`src/rtl/pipe_stage_bank.sv`:
```
// Bank of STAGES pipeline latches with per-stage stall and flush.
// Empty slots collapse under backpressure, and bubbles caused by stalls are counted.
module pipe_stage_bank #(
    parameter int unsigned      WIDTH  = 32,
    parameter int unsigned      STAGES = 4,
    parameter logic [WIDTH-1:0] NOP    = '0
) (
    input  logic              clk,
    input  logic              reset,
    input  logic              in_valid,
    input  logic [WIDTH-1:0]  in_data,
    output logic              in_ready,
    input  logic [STAGES-1:0] stall,
    input  logic [STAGES-1:0] flush,
    output logic              out_valid,
    output logic [WIDTH-1:0]  out_data,
    input  logic              out_ready,
    output logic [STAGES-1:0] stage_valid,
    output logic [15:0]       bubble_count
);

    localparam int unsigned LAST = STAGES - 1;

    logic [STAGES-1:0] v;
    logic [WIDTH-1:0]  d        [STAGES];
    logic [STAGES-1:0] hold;
    logic [STAGES-1:0] kill;
    logic [STAGES-1:0] feedValid;
    logic [WIDTH-1:0]  feedData [STAGES];
    logic [STAGES-1:0] bubbleHit;
    logic              downHold;
    logic              killAcc;
    logic              inAccept;

    // Hold propagates from the output end; flush kills the named stage and every younger one.
    always_comb begin
        hold     = '0;
        kill     = '0;
        downHold = ~out_ready;
        killAcc  = 1'b0;
        for (int i = int'(LAST); i >= 0; i--) begin
            hold[i]  = stall[i] | (v[i] & downHold);
            downHold = hold[i];
            killAcc  = killAcc | flush[i];
            kill[i]  = killAcc;
        end
    end

    assign in_ready    = ~hold[0] & ~(|flush);
    assign inAccept    = in_valid & in_ready;
    assign out_valid   = v[LAST] & ~stall[LAST];
    assign out_data    = d[LAST];
    assign stage_valid = v;

    // What each stage would load if it moves; bubbleHit marks a slot starved by a held, valid predecessor.
    always_comb begin
        feedValid = '0;
        bubbleHit = '0;
        for (int i = 0; i < int'(STAGES); i++) begin
            feedData[i] = NOP;
        end
        feedValid[0] = inAccept;
        feedData[0]  = in_data;
        for (int i = 1; i < int'(STAGES); i++) begin
            feedValid[i] = v[i-1] & ~kill[i-1] & ~hold[i-1];
            feedData[i]  = d[i-1];
            bubbleHit[i] = ~kill[i] & ~hold[i] & v[i-1] & hold[i-1];
        end
    end

    always_ff @(posedge clk or negedge reset) begin
        if (!reset) begin
            v            <= '0;
            bubble_count <= '0;
            for (int i = 0; i < int'(STAGES); i++) begin
                d[i] <= NOP;
            end
        end else begin
            for (int i = 0; i < int'(STAGES); i++) begin
                if (kill[i]) begin
                    v[i] <= 1'b0;
                    d[i] <= NOP;
                end else if (!hold[i]) begin
                    v[i] <= feedValid[i];
                    d[i] <= feedValid[i] ? feedData[i] : NOP;
                end
            end
            if ((|bubbleHit) && (bubble_count != 16'hFFFF)) begin
                bubble_count <= bubble_count + 16'(1);
            end
        end
    end

endmodule
```
`config.mk`:
```
export PLATFORM = asap7
export DESIGN_NAME = pipe_stage_bank
export DESIGN_NICKNAME = d
export VERILOG_FILES = /design/src/rtl/pipe_stage_bank.sv
export SDC_FILE = /design/constraint.sdc
export NUM_CORES = 1
export LEC_CHECK = 0
export BUFFER_PORTS_ARGS = -buffer_cell BUFx2_ASAP7_75t_R
export CAP_MARGIN = 5
export CORE_MARGIN = 3
export CORE_UTILIZATION = 59
export CORNER = TC
export DETAILED_ROUTE_END_ITERATION = 8
export GPL_TIMING_DRIVEN = 0
export PLACE_DENSITY_LB_ADDON = 0.12
export REMOVE_ABC_BUFFERS = 1
export SLEW_MARGIN = 20
export SYNTH_ARGS = -nofsm -noshare
export SYNTH_HDL_FRONTEND = slang
export SYNTH_SLANG_ARGS = --single-unit
```
`constraint.sdc`:
```
# times in ps, capacitances in fF
create_clock -name clk -period 1005 [get_ports clk]
set_clock_uncertainty 10 [all_clocks]
set_input_delay 150.75 -clock clk [delete_from_list [all_inputs] [get_ports clk]]
set_output_delay 150.75 -clock clk [all_outputs]
set_load 1 [all_outputs]
```
### After elaboration in Yosys (flattened, before gate mapping)

Cells that the tools add are included.

* $add $sub $neg: 1
* equal/unequal tests: 5
* muxes and demuxes: 20
* bitwise operators: 40
* reduce and logical (&&, ||, !) cells: 3

Operators with widths (count)
* 2-to-1 mux 32 bit: 12
* AND 1 bit: 22
* adder 16 x 1 -> 16 bit, second input constant: 1
* != test 16 bit, second input constant: 1
* NOT 1 bit: 11
* 2-to-1 mux 1 bit: 8
* OR 1 bit: 7
* != test 2 x 1 -> 1 bit, second input constant: 3
* OR reduction 4 bit: 1
* OR reduction 3 bit: 1
* != test 2 bit, second input constant: 1
* logical AND 1 bit: 1

* bits in registers: 148
* input bits: 44
* logic and storage cells: 78

### Depth between registers and ports, before layout

Gate-level depths: netlist of the first run.

* depth in word-level cells: 15
* mapped depth: 8
* depth with buffers taken out: 6

### Least setup slack after synthesis of the first run

No wires, ideal clock.

* path kind: input port to output port
* start point: input port out_ready
* end point: output port in_ready
* arrival time: 292.8 ps
* data required time: 844.2 ps
* path slack: 551.5 ps
* stages: 5
* cell sequence: NOR2x1 OA21x2 AOI21x1 OA211x2 BUFx2

* word-level cells in the longest chain between the ends: 11

Ends and longest elaborated chain
* start, declared: RTL line 17 `input logic out_ready,`
* NOT 1 bit: RTL line 39 `downHold = ~out_ready;`
* AND 1 bit: RTL line 42 `hold[i] = stall[i] | (v[i] & downHold);`
* OR 1 bit: RTL line 42
* AND 1 bit: RTL line 42
* OR 1 bit: RTL line 42
* AND 1 bit: RTL line 42
* OR 1 bit: RTL line 42
* AND 1 bit: RTL line 42
* OR 1 bit: RTL line 42
* NOT 1 bit: RTL line 49 `assign in_ready = ~hold[0] & ~(|flush);`
* AND 1 bit: RTL line 49
* end, declared: RTL line 12 `output logic in_ready,`

No other way between the ends.

### Worst setup path in the final report of the first run

* start point: register v[3], in the netlist stage_valid[3]
* end point: output port in_ready

* word-level cells in the longest chain between the ends: 10

Ends and longest elaborated chain
* start, declared: RTL line 24 `logic [STAGES-1:0] v;`
* start signal, assigned by index: RTL line 84 `v[i] <= feedValid[i];`
* AND 1 bit: RTL line 42
* OR 1 bit: RTL line 42
* AND 1 bit: RTL line 42
* OR 1 bit: RTL line 42
* AND 1 bit: RTL line 42
* OR 1 bit: RTL line 42
* AND 1 bit: RTL line 42
* OR 1 bit: RTL line 42
* NOT 1 bit: RTL line 49
* AND 1 bit: RTL line 49

No other way between the ends.

==> results of run 1 <==
==> placed cells by master (no fill, tap or decap), drive strengths merged, types with 5 or more instances in the layout <==
| cell | synthesis | layout |
|---|---|---|
| AO32 | 32 | 32 |
| TIEHI | 1 | 148 |
| OR2 | 5 | 5 |
| DFFASRHQN | 148 | 148 |
| XNOR2 | 12 | 12 |
| OAI22 | 96 | 96 |
| NOR2 | 7 | 7 |
| BUF | 67 | 148 |
| OR3 | 16 | 16 |
| INV | 89 | 90 |
| OAI21 | 6 | 6 |
| OR4 | 9 | 9 |
==> final cells by class <==
class / count / area share
timing repair buffer: 119 / 0.0982
multi-input combinational: 200 / 0.232
inverter: 89 / 0.0352
tie: 148 / 0.0583
clock inverter: 1 / 0.000656
tap: 90 / 0.0236
sequential: 148 / 0.505
clock buffer: 29 / 0.0466
==> critical path, cell delays in order, from the launching register on <==
cell and delay, ps:
DFFASRHQNx1 74, NOR2x1 29, OA21x2 35, AOI21x1 27, OA211x2 79, BUFx2 39
==> sequential cells by signal, indices dropped and copies added, names as in the netlist <==
signal,count
stage_valid,4
d,96
bubble_count,16
out_data,32
==> report_power, final <==
group	internal [mW]	switching [mW]	total, mW
Combinational	0.00595	0.0136	0.0196
Clock	0.103	0.0607	0.164
Sequential	0.0969	0.000777	0.0977
==> worst max-delay path by stage <==
stage               slack [ps]       end  cells after the start      startpoint
floorplan                  536     d[64]                      6       out_ready
global placement           478     d[78]                      7       out_ready
detailed placement         479  in_ready                      6       out_ready
CTS                        472  in_ready                      5  stage_valid[3]
global route               454  in_ready                      5  stage_valid[3]
finish                     477  in_ready                      5  stage_valid[3]
==> layer usage <==
metal	global-route usage	routed length, um
M6	0	0
M7	0	0
M3	0.126	872
M2	0.120	530
M5	0.0255	94
M4	0.0401	256
==> kinds of logic after synthesis <==
group,after synthesis
DFF,148
buffers and inverters,156
AOI/OAI and AO/OA,143
xor gates and xnor gates,12
and+or+nand+nor,45
other,1
==> per-stage QoR <==
step                       util  std cells  setup WS [ps]  cell area, sq um  hold WS, ps
after CTS                 0.739        824            472               111         43.1
after global routing      0.739        824            454               111         43.6
after floorplan               -        585            536              92.3         45.5
after detailed placement  0.704        794            479               106         46.8
after global placement    0.679        772            478               102         46.4
final                     0.739        824            477               111         42.3
==> synth_stat cells (2+ instances only) <==
master	number
OR4x1	9
OAI21x1	6
XNOR2x2	3
OR3x1	16
BUFx2	62
DFFASRHQNx1	148
OR5x1	2
INVx1	88
AOI21x1	2
NOR2x1	7
OAI22x1	96
AND2x2	2
OR2x2	5
AO32x1	32
BUFx6f	3
XNOR2x1	9
OA21x2	2
==> impl_metrics.toml, run 1 <==
[clock_network]
cts_setup_buffers = 0
root_buffer = "BUFx4"
cts_buffer_depth = 2
ctsHoldBuffers = 0
cts_tree = "built"
clk_pin_slew_ps = 15
cts_inserted_buffers = 17
ctsResizeCount = 0
clock_sinks = 148
htreeDepth = 4
clock_latency_ps = 83

[finish]
seqCellArea_sq_um = 56.1
nNetsFinal = 767
syn2layout_area_growth_pct = 22.0
multi_input_area_sq_um = 25.8
n_antenna_cell = 0
drive_gt1_frac = 0.222
fill_cells = 714

[critical_path]
crit_arrival_ps = 367
cp-start-kind = "register"
worstSetupPathType = "register to output port"
worstSetupEndpointType = "output port"
ff2ff_path_depth = 8
cp_max_fo = 34
r2r_end = "d[78]"
r2r_start = "stage_valid[3]"
rrSetupSlack_ps = 602
critPathRequiredTime_ps = 844

[sta]
fin_setup_tns_ps = 0
min_period_ps = 528
maxSlewViolCount = 0
rsz0062_at_grt = "no"
setup_violations = 0
hold_viol = 0
fmax_mhz = 1900
worstMarginPinSlew_ps = 229
relSlewSlack = 0.284
timing.final.crit_share = 0.525

[yosys]
synth.cell_area_sq_um = 91.0
synth_comb_area_leader = "compound AO/OA/AOI/OAI gates"
ys_warn_count = 1
synth.yosys.seq_area_share = 0.616
synth_compound_area_frac = 0.214
synthSimpleGateAreaFrac = 0.0465
yosysTopAreaCell = "DFFASRHQNx1"
async_reset_ff_frac = 1.00
ys_ff_latch = 148
syn_inst = 505
synthAdderAreaFrac = 0
yosys.area_share.xor_xnor = 0.0226
synth_area_per_cell_sq_um = 0.180
synth_top_area_share = 0.616
ys.flop_type = "DFFASRHQNx1"
synthTopCellsByArea = "DFFASRHQNx1 (62%), OAI22x1 (15%), BUFx2 (5.0%), INVx1 (4.2%), AO32x1 (4.1%)"
synth_cell_type_count = 30

[floorplan]
rows = 45
io_pins = 98
die_area_sq_um = 339
initial_core_util = 0.606
die_y_um = 18.4
dieWidth_um = 18.4
core_area_sq_um = 150

[placed_design]
dpl.hpwl_mm = 1.32
numPortBuffers = 97
routabilityCongestion = 0.530

[drt]
drc_errors = 0
wl_per_cell_um = 2.13
first_pass_iters = 3
vias = 5565
avgViaCountPerCell = 6.75
drt_iter0_drc = 138
postRouteAntennaNets = 0
wl_mm = 1.75

[power]
power.leakage_nw = 70.0
ir_drop_v = 0.00106
p_total_mw = 0.281
power_density_mw_per_mm2 = 2530

[global_route]
grt_max_degree = 64
grt_overflow_total = 0
grt_pass1_vias = 5278
grt.total_usage = 0.0633
grt_first_pass_wirelength_mm = 2.79

[min_path]
min_path_type = "register to register"
holdPathEnd = "d[76]"
min_from = "d[108]"
worstHoldPathCells = 1

[job]
drv_cap = 0

[status]
status = "finished, final reports clean"
No activity file was read; power rests on OpenSTA's default activity.
==> run 2, diff against run 1 <==
--- a/config.mk
+++ b/config.mk
@@ -8,7 +8,7 @@
 export BUFFER_PORTS_ARGS = -buffer_cell BUFx2_ASAP7_75t_R
 export CAP_MARGIN = 5
 export CORE_MARGIN = 3
-export CORE_UTILIZATION = 59
+export CORE_UTILIZATION = 52
 export CORNER = TC
 export DETAILED_ROUTE_END_ITERATION = 8
 export GPL_TIMING_DRIVEN = 0
==> constraint.sdc (replaced) <==
# times in ps, capacitances in fF
create_clock -name clk -period 480 [get_ports clk]
set_clock_uncertainty 10 [all_clocks]
set_input_delay 72 -clock clk [delete_from_list [all_inputs] [get_ports clk]]
set_output_delay 72 -clock clk [all_outputs]
set_load 1 [all_outputs]
==> run 2 against run 1 <==
Effect of this change:
- global-route usage decreased by 0.23 points
- core utilization fell by 7.2 points
- via count rose by 1.5%
- final cell count grew 5.2%
- critical path depth is the same
- setup slack worse by 460 ps
- critical endpoint unchanged
- clock power is 110% higher
- combinational power grew 140%
==> impl_metrics.toml, run 2 (synthesis results as in run 1) <==
[critical_path]
cp-start-kind = "register"
crit_slowest_cell = "OA211x2"
worstSetupEndpointType = "output port"
r2r_start = "stage_valid[3]"
crit_family = "compound AO/OA/AOI/OAI gates"
worst-path-buf-inv = 1
rrSetupSlack_ps = 106
critPathRequiredTime_ps = 398
r2r_end = "d[72]"
cp_max_fo = 34
crit_arrival_ps = 377
ff2ff_path_depth = 8
worstSetupPathType = "register to output port"
crit_chain = "NOR2x1 -> OA21x2 -> AOI21x1 -> OA211x2 -> BUFx2"
cpPeakStageDelay_ps = 80

[drt]
dr_wl_m4_um = 275
vias = 5651
drt_iter0_drc = 117
wl_mm = 1.81
m2_length_um = 583
avgViaCountPerCell = 6.52
wl_m3_um = 870
postRouteAntennaNets = 0
first_pass_iters = 4
drc_errors = 0
wl_per_cell_um = 2.09

[finish]
nNetsFinal = 802
drive_gt1_frac = 0.259
final_cell_count_no_fill = 867
final_cell_mix = "DFFASRHQNx1 (148), TIEHIx1 (148), BUFx2 (134)"
top_register = "d"
utilization = 0.667
largest_reg_flops = 96
syn2layout_area_growth_pct = 25.1
n_antenna_cell = 0

[sta]
setup_violations = 0
fmax_mhz = 2180
worstMarginPinSlew_ps = 230
min_period_ps = 459
rsz0062_at_grt = "no"
setup_ws_ps = 21.4
fin_setup_tns_ps = 0
timing.final.crit_share = 0.955
relSlewSlack = 0.282
hold_viol = 0
maxSlewViolCount = 0

[clock_network]
cts_buffer_depth = 2
cts_tree = "built"
htreeDepth = 4
cts_inserted_buffers = 17
root_buffer = "BUFx4"
clock_sinks = 148
clock_latency_ps = 83
cts_setup_buffers = 0
clk_pin_slew_ps = 15

[floorplan]
die_area_sq_um = 370
initial_core_util = 0.533
io_pins = 98
rows = 48
die_y_um = 19.2
core_area_sq_um = 171
dieWidth_um = 19.2

[global_route]
grt_pass1_vias = 5277
grt_first_pass_wirelength_mm = 2.86
grt.total_usage = 0.0609
grt_max_degree = 60
grt_overflow_total = 0

[placed_design]
dpl.hpwl_mm = 1.34
routabilityCongestion = 0.528
placedCellCount = 801
numPortBuffers = 97
place_ws_ps = 107

[power]
power_density_mw_per_mm2 = 5220
ir_drop_v = 0.00248
power.leakage_nw = 72.7

[status]
status = "finished, final reports clean"

[job]
drv_cap = 0

[min_path]
min_path_type = "primary input to async pin"
==> run 2: cell count changes in the layout (fill, tap and decap cells not counted) <==
| cell | before | now |
|---|---|---|
| INVx4 | 0 | 1 |
| BUFx8 | 4 | 1 |
| INVx5 | 0 | 1 |
| BUFx2 | 100 | 134 |
| INVx3 | 1 | 3 |
| BUFx10 | 20 | 21 |
| BUFx6f | 20 | 21 |
==> run 2: final cells by class <==
type,instances,area (sq um)
clock buffer,27,4.86
clock inverter,5,0.408
fill,862,56.9
inverter,89,3.91
multi-input combinational,200,25.8
sequential,148,56.1
tap,96,2.80
tie,148,6.47
timing repair buffer,154,13.5
==> run 2: worst min-delay path: stages <==
cell   delay, ps
BUFx2         13
BUFx2         16
BUFx5         39
==> run 2: metrics by stage <==
stage | total power [mW] | hold slack [ps] | cell area [sq um]
finish | 0.594 | 14.3 | 114
global route | 0.612 | 10.3 | 114
CTS | 0.595 | 0.142 | 112
detailed placement | 0.250 | 46.8 | 106
global placement | 0.244 | 46.5 | 102
floorplan | 0.227 | 40.8 | 92.3
==> run 2: what timing repair did <==
item,4_1_cts,5_1_grt
resized for setup,0,0
endpoints found under the hold margin,57,21
hold buffers,15,19
==> run 2: power breakdown <==
group	internal (mW)	switching, mW	leakage [nW]
Sequential	0.203	0.00160	21.0
Clock	0.208	0.135	7.54
Combinational	0.0160	0.0301	44.1
Total	0.427	0.167	72.7
==> run 2: per-layer routing <==
layer  track usage  up-vias  part of all wire
M6               0        0                 0
M5          0.0241        0             0.045
M3           0.114      348              0.48
M1               -     2063                 -
M2           0.120     3176              0.32
M4          0.0425       64              0.15
M7               0        -                 0
==> run 2: how the worst max path moves through the flow <==
stage | start | endpoint | slack [ps] | cells after the start
finish | stage_valid[3] | in_ready | 21 | 5
global route | stage_valid[3] | in_ready | 1 | 5
CTS | stage_valid[3] | in_ready | 18 | 5
detailed placement | out_ready | in_ready | 107 | 6
global placement | out_ready | d[85] | 28 | 7
floorplan | stage_valid[3] | d[64] | 79 | 6
==> run 3, diff against run 2 <==
==> constraint.sdc (replaced) <==
# times in ps, capacitances in fF
create_clock -name clk -period 410 [get_ports clk]
set_clock_uncertainty 10 [all_clocks]
set_input_delay 61.5 -clock clk [delete_from_list [all_inputs] [get_ports clk]]
set_output_delay 61.5 -clock clk [all_outputs]
set_load 1 [all_outputs]
==> run 3 against run 2 <==
Effect of this change:
- final cell count up 0.23%
- combinational power up 18%
- sequential power up 17%
- critical path type unchanged
- core utilization is 0.12 points higher
- setup slack got worse by 4.5 ps
- critical endpoint unchanged
- via count increased by 1.3%
- routed wire length is 1.9% higher
- largest cell class unchanged
==> impl_metrics.toml, run 3 (synthesis results as in run 1) <==
[status]
status = "finished, final reports clean"

[clock_network]
clk_pin_slew_ps = 15
clock_sinks = 148
root_buffer = "BUFx4"
cts_tree = "built"
cts_inserted_buffers = 17
ctsResizeCount = 0
htreeDepth = 4
clock_latency_ps = 84
cts_buffer_depth = 2

[finish]
multi_input_area_sq_um = 25.9
n_antenna_cell = 0
top_register = "d"
nNetsFinal = 804
drive_gt1_frac = 0.261
syn2layout_area_growth_pct = 25.3
final_cell_mix = "DFFASRHQNx1 (148), TIEHIx1 (148), BUFx2 (134)"
fill_cells = 863
largest_reg_flops = 96
seqCellArea_sq_um = 56.1
final_cell_count_no_fill = 869
utilization = 0.668

[critical_path]
crit_slowest_cell = "DFFASRHQNx1"
r2r_end = "d[53]"
cp-start-kind = "register"
worst-path-buf-inv = 1
critPathRequiredTime_ps = 339
crit_arrival_ps = 322
worstSetupPathType = "register to output port"
crit_family = "compound AO/OA/AOI/OAI gates"
worstSetupStartpoint = "stage_valid[3]"
crit_chain = "NOR2x1 -> OA21x2 -> AOI21x1 -> OA211x2 -> BUFx2"
cp_max_fo = 6
cpPeakStageDelay_ps = 77
rrSetupSlack_ps = 29
r2r_start = "stage_valid[3]"
ff2ff_path_depth = 9
worstSetupEndpointType = "output port"

[drt]
postRouteAntennaNets = 0
avgViaCountPerCell = 6.58
wl_mm = 1.85
first_pass_iters = 4
wl_per_cell_um = 2.12
drc_errors = 0
vias = 5722
drt_iter0_drc = 113

[global_route]
grt_use_m4 = 0.0381
m3_usage = 0.119
grt_overflow_total = 0
grt.total_usage = 0.0623
grt_max_degree = 60
grt_pass1_vias = 5402
grtUsagem2 = 0.128
gr-max-usage-layer = "M2"
grt_first_pass_wirelength_mm = 2.93

[floorplan]
rows = 48
core_area_sq_um = 171
die_area_sq_um = 370
initial_core_util = 0.533
die_y_um = 19.2
io_pins = 98
dieWidth_um = 19.2

[sta]
relSlewSlack = 0.281
maxSlewViolCount = 0
min_period_ps = 393
setup_ws_ps = 16.9
worstMarginPinSlew_ps = 230
setup_violations = 0
rsz0062_at_grt = "no"
fmax_mhz = 2540
hold_viol = 0
fin_setup_tns_ps = 0
timing.final.crit_share = 0.959

[placed_design]
numPortBuffers = 97
routabilityCongestion = 0.528
dpl.hpwl_mm = 1.34
place_ws_ps = 38.4
placedCellCount = 801

[power]
power.leakage_nw = 73.0
power_density_mw_per_mm2 = 6100
ir_drop_v = 0.00290

[job]
drv_cap = 0

[min_path]
min_path_type = "primary input to async pin"
[run 3: changes by cell type in the layout (fill, tap and decap cells not counted), sizes merged]
cell,before,now
BUF,181,182
OA211,1,2
[run 3: worst min-delay path, cell delays in order]
cell	delay [ps]
BUFx2	13
BUFx5	20
BUFx24	27
[run 3: how the worst max path moves through the flow]
stage	to	slack, ps	cells past startpoint
global route	in_ready	1	5
floorplan	d[64]	9	6
detailed placement	d[40]	38	9
CTS	in_ready	15	5
global placement	d[85]	-41	6
finish	in_ready	17	5
[run 3: metrics by stage]
step / total power [mW] / area (sq um) / hold WS, ps
after floorplan: 0.266 / 92.3 / 30.3
after detailed placement: 0.293 / 106 / 46.8
after CTS: 0.700 / 114 / 1.10
after global placement: 0.286 / 102 / 46.5
final: 0.696 / 114 / 3.48
after global routing: 0.717 / 114 / 0.218
[run 3: final cells by class]
type / instances / area share
clock inverters: 5 / 0.00358
inverters: 89 / 0.0342
well taps: 96 / 0.0245
repair buffers: 155 / 0.119
flip-flops and latches: 148 / 0.492
clock buffers: 27 / 0.0426
tie cells: 148 / 0.0567
multi-input cells: 201 / 0.227
[run 3: timing repair]
action | 4_1_cts | 5_1_grt
hold buffers | 34 | 0
endpoints found under the hold margin | 75 | 0
setup buffers | 1 | 0
endpoints found under the setup margin | 1 | 0
[run 3: layer usage]
| metal | wire [um] | part of all wire |
|---|---|---|
| M3 | 891 | 0.48 |
| M2 | 600 | 0.33 |
| M6 | 0 | 0 |
| M4 | 277 | 0.15 |
| M7 | 0 | 0 |
| M5 | 76 | 0.041 |
[run 3: power by group]
| part | leakage [nW] | switching (mW) | internal [mW] |
|---|---|---|---|
| sequential | 21.0 | 0.00189 | 0.237 |
| combinational | 44.5 | 0.0354 | 0.0188 |
| clock | 7.54 | 0.159 | 0.244 |
